## src/rtl/div_share_ctrl.sv

```systemverilog
// Two-requester sequencing/arbitration controller for a shared iterative divider.
// Round-robin grant, one-cycle divider start, per-requester response buffers,
// flush handling, and optional in-controller resolution of divide-by-zero and
// signed overflow.
module div_share_ctrl #(
  parameter int XLEN      = 32,
  parameter int TAG_W     = 5,
  parameter int FAST_PATH = 1
) (
  input  logic             clk,
  input  logic             rst,
  input  logic             req0_valid,
  output logic             req0_ready,
  input  logic [1:0]       req0_op,
  input  logic [XLEN-1:0]  req0_a,
  input  logic [XLEN-1:0]  req0_b,
  input  logic [TAG_W-1:0] req0_tag,
  input  logic             flush0,
  output logic             rsp0_valid,
  input  logic             rsp0_ready,
  output logic [XLEN-1:0]  rsp0_data,
  output logic [TAG_W-1:0] rsp0_tag,
  input  logic             req1_valid,
  output logic             req1_ready,
  input  logic [1:0]       req1_op,
  input  logic [XLEN-1:0]  req1_a,
  input  logic [XLEN-1:0]  req1_b,
  input  logic [TAG_W-1:0] req1_tag,
  input  logic             flush1,
  output logic             rsp1_valid,
  input  logic             rsp1_ready,
  output logic [XLEN-1:0]  rsp1_data,
  output logic [TAG_W-1:0] rsp1_tag,
  output logic             div_start,
  output logic [1:0]       div_opcode,
  output logic [XLEN-1:0]  div_operand1,
  output logic [XLEN-1:0]  div_operand2,
  input  logic             div_done,
  input  logic [XLEN-1:0]  div_result,
  output logic             busy
);

  typedef enum logic [1:0] {
    IDLE  = 2'd0,
    ISSUE = 2'd1,
    WAIT  = 2'd2,
    RESP  = 2'd3
  } state_t;

  localparam logic [XLEN-1:0] ZERO_V = {XLEN{1'b0}};
  localparam logic [XLEN-1:0] ONES_V = {XLEN{1'b1}};
  localparam logic [XLEN-1:0] MIN_V  = {1'b1, {(XLEN-1){1'b0}}};

  // True when the op can be answered without running the divider.
  function automatic logic is_fast(input logic [1:0] op, input logic [XLEN-1:0] a,
                                   input logic [XLEN-1:0] b);
    logic r;
    if (FAST_PATH != 0) begin
      r = (b == ZERO_V) || (op[1] && (a == MIN_V) && (b == ONES_V));
    end else begin
      r = 1'b0;
    end
    return r;
  endfunction

  // Architectural result for divide-by-zero and signed overflow.
  function automatic logic [XLEN-1:0] fast_result(input logic [1:0] op, input logic [XLEN-1:0] a,
                                                  input logic [XLEN-1:0] b);
    logic [XLEN-1:0] r;
    if (b == ZERO_V) begin
      r = op[0] ? a : ONES_V;
    end else begin
      r = op[0] ? ZERO_V : MIN_V;
    end
    return r;
  endfunction

  state_t            state_q, state_d;
  logic              rr_q;
  logic [1:0]        op_q;
  logic [XLEN-1:0]   a_q, b_q, res_q;
  logic              owner_q, fast_q, kill_q;
  logic              div_start_q, div_start_d;
  logic              busy_q, busy_d;
  logic              rsp0_valid_q, rsp1_valid_q;
  logic [XLEN-1:0]   rsp0_data_q, rsp1_data_q;
  logic [TAG_W-1:0]  rsp0_tag_q, rsp1_tag_q, tag_q;

  logic              elig0_s, elig1_s, gnt0_s, gnt1_s, acc_s;
  logic [1:0]        sel_op_s;
  logic [XLEN-1:0]   sel_a_s, sel_b_s, sel_res_s;
  logic [TAG_W-1:0]  sel_tag_s;
  logic              sel_fast_s;
  logic              wr_s, wr0_s, wr1_s, owner_flush_s;
  logic [XLEN-1:0]   wr_data_s;

  // Eligibility and round-robin grant; only one requester can win per cycle.
  always_comb begin
    elig0_s = 1'b0;
    elig1_s = 1'b0;
    if (!rst && (state_q == IDLE)) begin
      elig0_s = req0_valid && !rsp0_valid_q && !flush0;
      elig1_s = req1_valid && !rsp1_valid_q && !flush1;
    end else begin
      elig0_s = 1'b0;
      elig1_s = 1'b0;
    end
    gnt0_s = elig0_s && (!elig1_s || !rr_q);
    gnt1_s = elig1_s && (!elig0_s || rr_q);
    acc_s  = gnt0_s || gnt1_s;
  end

  // Mux the granted request and pre-compute its fast-path classification.
  always_comb begin
    sel_op_s  = req0_op;
    sel_a_s   = req0_a;
    sel_b_s   = req0_b;
    sel_tag_s = req0_tag;
    if (gnt1_s) begin
      sel_op_s  = req1_op;
      sel_a_s   = req1_a;
      sel_b_s   = req1_b;
      sel_tag_s = req1_tag;
    end else begin
      sel_op_s  = req0_op;
      sel_a_s   = req0_a;
      sel_b_s   = req0_b;
      sel_tag_s = req0_tag;
    end
    sel_fast_s = is_fast(sel_op_s, sel_a_s, sel_b_s);
    sel_res_s  = fast_result(sel_op_s, sel_a_s, sel_b_s);
  end

  // Result write: fast results leave from RESP, divider results the edge done is seen.
  always_comb begin
    wr_s          = ((state_q == RESP) && fast_q) || ((state_q == WAIT) && div_done);
    wr_data_s     = fast_q ? res_q : div_result;
    owner_flush_s = owner_q ? flush1 : flush0;
    wr0_s         = wr_s && !owner_q && !kill_q;
    wr1_s         = wr_s && owner_q && !kill_q;
  end

  // State register.
  always_ff @(posedge clk or posedge rst) begin
    if (rst) begin
      state_q <= IDLE;
    end else begin
      state_q <= state_d;
    end
  end

  // Next-state logic; div_done is only looked at in WAIT so a stale done is ignored.
  always_comb begin
    state_d = state_q;
    case (state_q)
      IDLE: begin
        if (acc_s) begin
          state_d = sel_fast_s ? RESP : ISSUE;
        end else begin
          state_d = IDLE;
        end
      end
      ISSUE: state_d = WAIT;
      WAIT: begin
        if (div_done) begin
          state_d = RESP;
        end else begin
          state_d = WAIT;
        end
      end
      RESP:    state_d = IDLE;
      default: state_d = IDLE;
    endcase
  end

  // Output decode from the next state so the registered outputs line up with the state.
  always_comb begin
    div_start_d = (state_d == ISSUE);
    busy_d      = (state_d != IDLE);
  end

  // Registered FSM outputs.
  always_ff @(posedge clk or posedge rst) begin
    if (rst) begin
      div_start_q <= 1'b0;
      busy_q      <= 1'b0;
    end else begin
      div_start_q <= div_start_d;
      busy_q      <= busy_d;
    end
  end

  // Latch the accepted op, advance the round-robin pointer, track kills.
  always_ff @(posedge clk or posedge rst) begin
    if (rst) begin
      rr_q    <= 1'b0;
      op_q    <= 2'b00;
      a_q     <= ZERO_V;
      b_q     <= ZERO_V;
      res_q   <= ZERO_V;
      tag_q   <= {TAG_W{1'b0}};
      owner_q <= 1'b0;
      fast_q  <= 1'b0;
      kill_q  <= 1'b0;
    end else if (acc_s) begin
      rr_q    <= gnt0_s;
      op_q    <= sel_op_s;
      a_q     <= sel_a_s;
      b_q     <= sel_b_s;
      res_q   <= sel_res_s;
      tag_q   <= sel_tag_s;
      owner_q <= gnt1_s;
      fast_q  <= sel_fast_s;
      kill_q  <= 1'b0;
    end else if ((state_q != IDLE) && owner_flush_s) begin
      kill_q  <= 1'b1;
    end else begin
      kill_q  <= kill_q;
    end
  end

  // Requester 0 response buffer; flush wins over everything.
  always_ff @(posedge clk or posedge rst) begin
    if (rst) begin
      rsp0_valid_q <= 1'b0;
      rsp0_data_q  <= ZERO_V;
      rsp0_tag_q   <= {TAG_W{1'b0}};
    end else if (flush0) begin
      rsp0_valid_q <= 1'b0;
    end else if (wr0_s) begin
      rsp0_valid_q <= 1'b1;
      rsp0_data_q  <= wr_data_s;
      rsp0_tag_q   <= tag_q;
    end else if (rsp0_valid_q && rsp0_ready) begin
      rsp0_valid_q <= 1'b0;
    end else begin
      rsp0_valid_q <= rsp0_valid_q;
    end
  end

  // Requester 1 response buffer; flush wins over everything.
  always_ff @(posedge clk or posedge rst) begin
    if (rst) begin
      rsp1_valid_q <= 1'b0;
      rsp1_data_q  <= ZERO_V;
      rsp1_tag_q   <= {TAG_W{1'b0}};
    end else if (flush1) begin
      rsp1_valid_q <= 1'b0;
    end else if (wr1_s) begin
      rsp1_valid_q <= 1'b1;
      rsp1_data_q  <= wr_data_s;
      rsp1_tag_q   <= tag_q;
    end else if (rsp1_valid_q && rsp1_ready) begin
      rsp1_valid_q <= 1'b0;
    end else begin
      rsp1_valid_q <= rsp1_valid_q;
    end
  end

  assign req0_ready   = gnt0_s;
  assign req1_ready   = gnt1_s;
  assign rsp0_valid   = rsp0_valid_q;
  assign rsp0_data    = rsp0_data_q;
  assign rsp0_tag     = rsp0_tag_q;
  assign rsp1_valid   = rsp1_valid_q;
  assign rsp1_data    = rsp1_data_q;
  assign rsp1_tag     = rsp1_tag_q;
  assign div_start    = div_start_q;
  assign div_opcode   = op_q;
  assign div_operand1 = a_q;
  assign div_operand2 = b_q;
  assign busy         = busy_q;

endmodule

```

## config.mk

```make
export PLATFORM = ihp-sg13g2
export DESIGN_NAME = div_share_ctrl
export DESIGN_NICKNAME = d
export VERILOG_FILES = /design/src/rtl/div_share_ctrl.sv
export SDC_FILE = /design/constraint.sdc
export NUM_CORES = 1
export LEC_CHECK = 0
export BUFFER_PORTS_ARGS = -buffer_cell sg13g2_buf_2
export CAP_MARGIN = 25
export CORE_MARGIN = 24
export CORE_UTILIZATION = 50
export CTS_CLUSTER_DIAMETER = 40
export DETAILED_ROUTE_END_ITERATION = 6
export GPL_TIMING_DRIVEN = 0
export HOLD_SLACK_MARGIN = 0.02
export PLACE_DENSITY = 0.82
export SLEW_MARGIN = 20
export SYNTH_ARGS = -nofsm -noshare
export SYNTH_HDL_FRONTEND = slang
export SYNTH_SLANG_ARGS = --single-unit
```

## constraint.sdc

```tcl
create_clock -name clk -period 5.21 [get_ports clk]
set_clock_uncertainty 0.1 [all_clocks]
set_input_delay 0.7815 -clock clk [delete_from_list [all_inputs] [get_ports clk]]
set_output_delay 0.7815 -clock clk [all_outputs]
set_load 0.02 [all_outputs]
```

Yosys cells after proc, flatten, opt, wreduce, memory -nomap -nowiden

Index checks and enable logic that the tools add are counted.

Register bits after elaboration: 187
Word-level logic and storage cells: 91

Eq/ne operators: 6
Multiplexer cells: 23
Bitwise operators: 2
Reduce and logical (&&, ||, !) cells: 42

Operators with widths:

| operator             | number |
|---|---|
| $mux 32              | 6 |
| $eq 32x32->1 const B | 2 |
| $logic_not 32->1     | 1 |
| $logic_and 1x1->1    | 18 |
| $mux 1               | 12 |
| $logic_not 1->1      | 10 |
| $pmux 2 s4           | 1 |
| $mux 2               | 3 |
| $reduce_bool 2->1    | 3 |
| $reduce_bool 3->1    | 2 |
| $logic_or 1x1->1     | 5 |
| $mux 5               | 1 |
| $eq 2x1->1 const B   | 2 |
| $eq 2x2->1 const B   | 2 |
| $reduce_and 2->1     | 2 |
| $logic_not 2->1      | 1 |
| $not 1->1            | 2 |

Logic depth before layout (Yosys ltp)

Gate-level depths: netlist of run 1.

Word-level depth: 16
Mapped depth: 11
Mapped depth without buffers: 7

Worst setup path before layout of run 1

Ideal clock, no wire load.

Path kind: input-to-output
Start: input port rst
End: output port req0_ready
Arrival: 1557 ps
Required time: 4329 ps
Path slack: 2772 ps
Stages on the path: 8
Buffers on the path: 3
Cells stage by stage: or3_1 > nor4_2 > nand2b_2 > buf_8 > inv_8 > buf_8 > buf_4 > nor2_2

Word-level cells in the longest chain between the ends: 6
Elaborated cells between the ends (all ways): 7

Ends and longest elaborated chain:

| item                          | RTL line | text |
|---|---|---|
| start: declaration            | 11       | `input logic rst,` |
| $logic_not 1->1 (no line) (*) | -        |  |
| $logic_and 1x1->1 (*)         | 101      | `if (!rst && (state_q == IDLE)) begin` |
| $mux 1                        | 101      |  |
| $logic_not 1->1               | 108      | `gnt0_s = elig0_s && (!elig1_s \|\| !rr_q);` |
| $logic_or 1x1->1              | 108      |  |
| $logic_and 1x1->1 (*)         | 108      |  |
| end: declaration              | 13       | `output logic req0_ready,` |

Every way passes the cells marked *; elsewhere a longest branch is shown, timed or not.

Final worst setup path of run 1

Same ends and word-level chain as after synthesis.

==> results.yml, run 1 <==
run_status:
  status: "finished, violations left"
  violations: "fanout limit"
setup_path:
  cpLargestDelayFamily: "buffers and inverters"
  crit_slowest_cell: "buf_1"
  end_kind: "output pin"
  crit_cells: 13
  critPathRequiredTime_ns: 4.33
  path_cells: "buf_2 > or3_1 > nor4_2 > nand2b_2 > buf_8 > buf_1 > inv_8 > buf_8 > buf_1 > buf_4 > buf_1 > nor2_2 > buf_2"
  path_common_cell: "buf_1"
  path_buf_inv: 9
  path_max_fanout: 8
  r2r_setup_slack_ns: 2.86
  r2r-start: "state_q[1]"
  critical_path_class: "primary input to output pin"
  cp-start-kind: "primary input"
  ff2ff_path_depth: 13
  slowest_delay_ns: 0.25
  timing.rr.end: "div_operand2[14]"
  critPathArrivalTime_ns: 2.67
global_routing:
  grt_max_degree: 17
  grt_first_pass_wirelength_microns: 72600
  first_global_vias: 8688
  grt_use_total: 0.121
  antenna_found_initial: 0
  grt_overflow: 0
routing:
  drtIter0Drc: 579
  vias: 8053
  wl_metal3_microns: 23300
  drc: 0
  route.metal4.wl_microns: 1860
  drt_pass1_iterations: 5
  wl_per_cell_microns: 41.9
  totalWireLength_microns: 50700
  wirelength_metal2_microns: 25500
  ant_nets: 0
  via_per_inst: 6.66
sta:
  period_share: 0.682
  worstMarginPinSlew_ns: 0.401
  slew_violations: 0
  fmax_mhz: 282
  setup_viol: 0
  fin_crit_ns: 3.55
  timing.slew.headroom: 0.840
  grt_setup_unrepaired: "no"
  finalHoldViolCount: 0
  drv_fanout: 1
floorplan:
  die_w_microns: 233
  ios: 329
  die_area_sq_um: 54400
  taps: 0
  initial_core_util: 0.511
  rows: 48
  coreArea_sq_um: 33500
  die_h_microns: 233
synth:
  synth_common_cells: "238 x mux2_1, 187 x dfrbpq_1, 63 x nor3_1"
  synthDominantCellAreaShare: 0.534
  synth_flop_cell: "dfrbpq_1"
  synth-seq-cells: 187
  yosys.area.top_type: "dfrbpq_1"
  synth_mux_area_frac: 0.253
  avgSynthCellArea_sq_um: 23.1
  synth_comb_area_leader: "multiplexers"
  ys_types: 32
  ys_seq_area_frac: 0.534
  synthXorXnorAreaFrac: 0.000846
  synth_compound_area_frac: 0.0337
  ys_warn_count: 1
  synthCells: 744
  synthSimpleGateAreaFrac: 0.131
  synth.most_common_cell: "mux2_1"
  synth.area.top_cells: "dfrbpq_1 53%, mux2_1 25%, nor3_1 3.3%"
  synth.cell_area_sq_um: 17100
  syn-num-nets: 927
pwr:
  p_per_area_nw_per_um2: 259
  ir_worst_vdd_v: 0.00357
  p_leak_nw: 881
  power_mw: 5.77
placement:
  gp_congestion: 0.606
  dp_cells: 1156
  io_buffers: 328
  place_hpwl_microns: 42100
min_path:
  whs_path_depth: 2
  min-delay-start: "div_operand1[29]"
  hp-class: "flop to flop"
  min_to: "div_operand1[29]"
finish:
  fin_nets: 1390
  insertedDiodeCount: 0
  layout-drive-gt1-share: 0.365
  stdcell_count: 1210
  area_growth_pct: 29.8
cts:
  cts_setup_buffers: 0
  cts_max_level: 5
  numCtsBuffers: 49
  clockBufferDepth: 3
  path_clk_slew_ns: 0.03
  clock_sink_count: 187
  holdBufCountCts: 0
  worstSkewPairLatency_ns: 0.38
  cts_resized: 0
  cts-root-buf: "buf_8"
  cts_tree: "built"
job:
  max_cap_violations: 0
[area by class of cell]
class                      instances  area [sq um]
clock buffer                      49          1500
sequential                       187          9160
inverter                          14          88.9
fill                            1557         11300
multi-input combinational        487          7170
clock inverter                     5          27.2
timing repair buffer             412          3590
buffer                            56           728
[power by group]
part / switching, mW / total (mW) / internal (mW)
Clock: 0.457 / 1.37 / 0.914
Sequential: 0.186 / 2.88 / 2.69
Combinational: 0.796 / 1.52 / 0.727
[cells by family after synthesis]
family,count (synthesis)
XOR/XNOR,1
multiplexers,239
flip-flops,187
buffers and inverters,70
AO/OA/AOI/OAI,49
AND/OR/NAND/NOR,198
[stage by stage]
stage | area (sq um) | hold slack (ns) | setup slack (ns) | TNS, ns | utilization
after global routing | 22300 | 0.216 | 1.49 | 0 | 0.664
after CTS | 22300 | 0.189 | 1.59 | 0 | 0.664
final | 22300 | 0.188 | 1.66 | 0 | 0.664
after detailed placement | 20700 | 0.186 | 1.59 | 0 | 0.618
after global placement | 20100 | 0.173 | -0.273 | -36.81 | 0.600
after floorplan | 17100 | 0.164 | 0.947 | 0 | -
[per-layer routing]
layer   global-route usage  part of all wire  vias to the layer above
Metal4             0.00160             0.037                        4
Metal2               0.294              0.50                     3911
Metal5                   0           0.00065                        -
Metal3               0.199              0.46                      266
Metal1                   -                 -                     3872
[worst max path at each step]
stage,startpoint,endpoint,slack [ns]
3_3_place_gp,rst,rsp0_data[19],-0.27
5_1_grt,rst,req0_ready,1.49
6_report,rst,req0_ready,1.66
3_5_place_dp,rst,req0_ready,1.59
2_1_floorplan,rst,busy,0.95
4_1_cts,rst,req0_ready,1.59
[state kept, by name (all words and copies together) (netlist names)]
register      cells
busy              1
rsp1_valid        1
state_q           2
rr_q              1
rsp1_tag          5
div_operand2     32
tag_q             5
div_start         1
div_operand1     32
kill_q            1
rsp1_data        32
res_q            32
fast_q            1
rsp0_valid        1
rsp0_tag          5
owner_q           1
rsp0_data        32
div_opcode        2
[worst register-to-register path, delay by kind of cell, from the launching register on]
family          cells  stage delay, ns
compound gates      1            0.08
buf+inv             8            1.24
flops               1            0.18
mux                 1            0.22
simple gates        3            0.41
[cell usage in the layout (no fill, tap or decap), drive strengths merged]
cell type  Yosys  final
nand2b         6      6
nor4          70     70
and3           2      2
xnor2          1      1
a21oi          3      3
and4           2      2
inv           14     19
nor3          63     63
buf           56    517
nand3          2      2
and2           2      2
o21ai          5      5
nor2           4      4
nand2         18     18
mux2         239    239
nand4         22     22
a22oi          8      8
nor2b          3      3
or3            1      1
a21o          33     33
dfrbpq       187    187
or2            3      3
Power figures use the tool's default switching activity.
==> run 2, diff against run 1 <==
==> constraint.sdc (replaced) <==
create_clock -name clk -period 3.55 [get_ports clk]
set_clock_uncertainty 0.1 [all_clocks]
set_input_delay 0.5325 -clock clk [delete_from_list [all_inputs] [get_ports clk]]
set_output_delay 0.5325 -clock clk [all_outputs]
set_load 0.02 [all_outputs]
==> run 2 against run 1 <==
Via count down 0.60%. The flow still finishes with violations (fanout limit). Wire length up 0.46%. Register-to-register slack lost 1.7 ns. Sequential share of layout area is essentially flat. Worst hold slack improved by 0.00078 ns. Global-route usage hardly changed. Clock power grew 47%. Critical path depth is the same. Count of clock-buffer cells in the layout did not move. Critical path type is now flop to output pin.
==> results.yml, run 2 (synthesized netlist as in run 1, its figures left out) <==
sta:
  fin_crit_ns: 3.12
  slew_violations: 0
  setup_tns_ns: 0
  drv_fanout: 1
  grt_setup_unrepaired: "no"
  setup_viol: 0
  fmax_mhz: 321
  worstMarginPinSlew_ns: 0.360
  finalHoldViolCount: 0
  period_share: 0.878
  timing.slew.headroom: 0.856
job:
  max_cap_violations: 0
setup_path:
  end_kind: "output pin"
  slowest_delay_ns: 0.27
  path_max_fanout: 8
  crit_slowest_cell: "buf_1"
  cp-startpoint: "state_q[1]"
  path_cells: "buf_8 > or3_1 > nor4_2 > nand2b_2 > buf_8 > buf_1 > inv_8 > buf_8 > buf_1 > buf_4 > buf_1 > nor2_2 > buf_2"
  critPathArrivalTime_ns: 2.48
  critPathRequiredTime_ns: 2.92
  r2r-start: "state_q[1]"
  cp-start-kind: "flop"
  critical_path_class: "flop to output pin"
  path_buf_inv: 9
  cpLargestDelayFamily: "buffers and inverters"
global_routing:
  grt_first_pass_wirelength_microns: 72400
  use_metal3: 0.201
  grt_overflow: 0
  gr-usage-metal4: 0.00544
  grt_max_degree: 17
  antenna_found_initial: 0
  grt_use_metal2: 0.289
  grt_use_total: 0.121
  first_global_vias: 8713
  top_usage_layer: "Metal2"
routing:
  drtIter0Drc: 584
  ant_nets: 0
  drc: 0
  via_per_inst: 6.62
  wl_per_cell_microns: 42.1
  totalWireLength_microns: 51000
  drt_pass1_iterations: 5
  vias: 8005
cts:
  cts_resized: 0
  cts-root-buf: "buf_8"
  worstSkewPairLatency_ns: 0.37
  clock_sink_count: 187
  clockBufferDepth: 3
  cts_max_level: 5
  holdBufCountCts: 0
  numCtsBuffers: 49
  path_clk_slew_ns: 0.03
  cts_tree: "built"
  cts_setup_buffers: 0
floorplan:
  rows: 48
  initial_core_util: 0.511
  taps: 0
  ios: 329
  die_h_microns: 233
  die_area_sq_um: 54400
  coreArea_sq_um: 33500
  die_w_microns: 233
run_status:
  violations: "fanout limit"
  status: "finished, violations left"
finish:
  layout_commonest_cell: "buf_2"
  area_growth_pct: 29.8
  layout_common_cells: "343 x buf_2, 238 x mux2_1, 187 x dfrbpq_1"
  insertedDiodeCount: 0
  utilization: 0.664
  layout-drive-gt1-share: 0.366
  fin_nets: 1390
pwr:
  p_clk_frac: 0.238
  power.net_switching_mw: 2.12
  power_frac_comb: 0.264
  ir_worst_vdd_v: 0.00499
  p_leak_nw: 884
  p_int_mw: 6.36
  p_per_area_nw_per_um2: 381
  pwr-share-seq: 0.498
  sw_frac_of_total: 0.250
min_path:
  hp-class: "flop to flop"
  min-delay-start: "div_operand1[29]"
placement:
  place_hpwl_microns: 42000
  gp_congestion: 0.609
  io_buffers: 328
[run 2: cell count changes in the layout (fill, tap and decap cells not counted)]
| cell | delta |
|---|---|
| inv_1 | -1 |
| inv_2 | +1 |
[run 2: layout make-up]
type                            instances  area, sq um
Sequential cell                       187         9160
Multi-Input combinational cell        487         7170
Inverter                               14         90.7
Clock inverter                          5         27.2
Fill cell                            1533        11300
Clock buffer                           49         1500
Timing Repair Buffer                  412         3590
Buffer                                 56          728
[run 2: final timing paths]
| kind | cells past startpoint | to | slack [ns] |
|---|---|---|---|
| max | 13 | req0_ready | 0.43 |
| min | 2 | div_operand1[29] | 0.19 |
| max reg2reg | 13 | div_operand2[14] | 1.19 |
| min reg2reg | 2 | div_operand1[29] | 0.19 |
| max in group asynchronous | 7 | rsp1_data[24] | 1.94 |
| min in group asynchronous | 4 | rsp1_data[1] | 0.59 |
[run 2: power groups by stage]
stage	sequential, mW	combinational [mW]	clock (mW)
finish	4.22	2.24	2.02
global route	4.28	2.39	2.12
CTS	4.23	2.26	2.02
detailed placement	4.24	2.26	0
global placement	4.24	2.17	0
floorplan	4.61	0.864	0
[run 2: metal layers]
layer / wire, microns / part of all wire
Metal5: 0 / 0
Metal4: 1950 / 0.038
Metal3: 23500 / 0.46
Metal2: 25500 / 0.50
[run 2: worst reg2reg max path: cells and delay by family (launching register included)]
family                 cells  stage delay (ns)
DFF                        1             0.18
and+or+nand+nor            3             0.41
muxes                      1             0.21
buffers and inverters      8             1.24
AOI/OAI and AO/OA          1             0.08
[run 2: through the flow]
step | hold slack, ns | power [mW] | instance area, sq um | setup slack [ns] | instances
after floorplan | 0.164 | 5.47 | 17200 | 1.10 | 744
after global placement | 0.172 | 6.41 | 20100 | 0.355 | 1072
after detailed placement | 0.181 | 6.50 | 20700 | 0.443 | 1156
after CTS | 0.185 | 8.51 | 22300 | 0.377 | 1210
after global routing | 0.178 | 8.79 | 22300 | 0.241 | 1210
final | 0.189 | 8.48 | 22300 | 0.433 | 1210
==> run 3, diff against run 2 <==
--- a/config.mk
+++ b/config.mk
@@ -13,7 +13,7 @@
 export DETAILED_ROUTE_END_ITERATION = 6
 export GPL_TIMING_DRIVEN = 0
 export HOLD_SLACK_MARGIN = 0.02
-export PLACE_DENSITY = 0.82
+export PLACE_DENSITY = 0.79
 export SLEW_MARGIN = 20
 export SYNTH_ARGS = -nofsm -noshare
 export SYNTH_HDL_FRONTEND = slang
==> run 3 against run 2 <==
The run still ends with fanout limit unresolved. Count of clock-buffer cells in the layout did not move. Combinational power barely moved. Register-to-register slack barely moved. Via count rose by 0.25%. Cell count did not move. Global-route usage rose by 0.088 points. Die area did not move. Worst hold slack improved by 0.0025 ns. Largest power group unchanged. Highest routed layer is now Metal5.
==> results.yml, run 3 (synthesized netlist as in run 1, its figures left out) <==
pwr:
  p_clk_frac: 0.238
  power_frac_comb: 0.264
  p_leak_nw: 881
  power.net_switching_mw: 2.13
  power_mw: 8.49
  pwr-share-seq: 0.498
  p_int_mw: 6.36
  ir_worst_vdd_v: 0.00375
  sw_frac_of_total: 0.251
  p_per_area_nw_per_um2: 381
floorplan:
  taps: 0
  initial_core_util: 0.511
  coreArea_sq_um: 33500
  die_area_sq_um: 54400
  die_h_microns: 233
  die_w_microns: 233
  rows: 48
  ios: 329
finish:
  area_growth_pct: 29.8
  fin_nets: 1390
  stdcell_count: 1210
  layout_common_cells: "343 x buf_2, 238 x mux2_1, 187 x dfrbpq_1"
  design_area_sq_um: 22300
  layout-drive-gt1-share: 0.366
  utilization: 0.664
  insertedDiodeCount: 0
  layout_commonest_cell: "buf_2"
sta:
  slew_violations: 0
  timing.slew.headroom: 0.852
  setup_viol: 0
  drv_fanout: 1
  fmax_mhz: 320
  fin_crit_ns: 3.12
  setup_tns_ns: 0
  grt_setup_unrepaired: "no"
  whs_ns: 0.191
  finalHoldViolCount: 0
  worstMarginPinSlew_ns: 0.370
  period_share: 0.880
  fin_ws_ns: 0.426
cts:
  cts_tree: "built"
  holdBufCountCts: 0
  cts-root-buf: "buf_8"
  cts_resized: 0
  numCtsBuffers: 49
  path_clk_slew_ns: 0.03
  cts_setup_buffers: 0
  cts_max_level: 5
  worstSkewPairLatency_ns: 0.38
  clock_sink_count: 187
  clockBufferDepth: 3
routing:
  via_per_inst: 6.63
  drc: 0
  wl_per_cell_microns: 42.1
  ant_nets: 0
  vias: 8025
  drtIter0Drc: 489
  drt_pass1_iterations: 4
  totalWireLength_microns: 50900
global_routing:
  grt_use_total: 0.122
  grt_first_pass_wirelength_microns: 72700
  antenna_found_initial: 0
  grt_max_degree: 17
  grt_overflow: 0
  first_global_vias: 8645
setup_path:
  critPathArrivalTime_ns: 2.49
  critPathRequiredTime_ns: 2.92
  critical_path_class: "flop to output pin"
  path_max_fanout: 8
  cp-start-kind: "flop"
  end_kind: "output pin"
run_status:
  violations: "fanout limit"
  status: "finished, violations left"
placement:
  dp_cells: 1156
  dpl_cell_area_sq_um: 20700
  place_ws_ns: 0.454
  place_hpwl_microns: 42100
  io_buffers: 328
  gp_congestion: 0.608
job:
  max_cap_violations: 0
min_path:
  hp-class: "flop to flop"
run 3: cell counts in the layout (fill, tap and decap cells not counted):
Identical to the previous run, type by type.
run 3: layout make-up:
class / count / area (sq um)
Sequential cell: 187 / 9160
Buffer: 56 / 728
Clock buffer: 49 / 1500
Fill cell: 1571 / 11300
Timing Repair Buffer: 412 / 3590
Clock inverter: 5 / 27.2
Inverter: 14 / 90.7
Multi-Input combinational cell: 487 / 7170
run 3: final timing paths:
| path | from | to | slack (ns) | cells after the start |
|---|---|---|---|---|
| hold reg to reg | div_operand2[14] | div_operand2[14] | 0.19 | 2 |
| min in group asynchronous | rst | res_q[10] | 0.67 | 4 |
| hold / removal | div_operand2[14] | div_operand2[14] | 0.19 | 2 |
| setup / recovery | state_q[1] | req0_ready | 0.43 | 13 |
| max in group asynchronous | rst | div_operand2[5] | 2.08 | 6 |
| setup reg to reg | state_q[1] | div_operand2[14] | 1.18 | 13 |
run 3: worst max-delay path, stage by stage, from the launching register on:
cell and delay, ns:
dfrbpq_1 0.18, buf_8 0.08, or3_1 0.16, nor4_2 0.15, nand2b_2 0.10, buf_8 0.09, buf_1 0.23, inv_8 0.08
buf_8 0.09, buf_1 0.26, buf_4 0.20, buf_1 0.23, nor2_2 0.14, buf_2 0.13
run 3: power by group through the flow:
stage / combinational, mW / sequential (mW) / clock (mW)
6_report: 2.24 / 4.22 / 2.02
5_1_grt: 2.40 / 4.28 / 2.11
4_1_cts: 2.26 / 4.23 / 2.02
3_5_place_dp: 2.27 / 4.24 / 0
3_3_place_gp: 2.17 / 4.24 / 0
2_1_floorplan: 0.864 / 4.61 / 0
run 3: per-layer routing:
metal | vias to the layer above | global-route usage | routed length (microns)
Metal3 | 249 | 0.200 | 23500
Metal5 | - | 0 | 43
Metal4 | 5 | 0.00424 | 1690
Metal2 | 3907 | 0.296 | 25700
Metal1 | 3864 | - | -
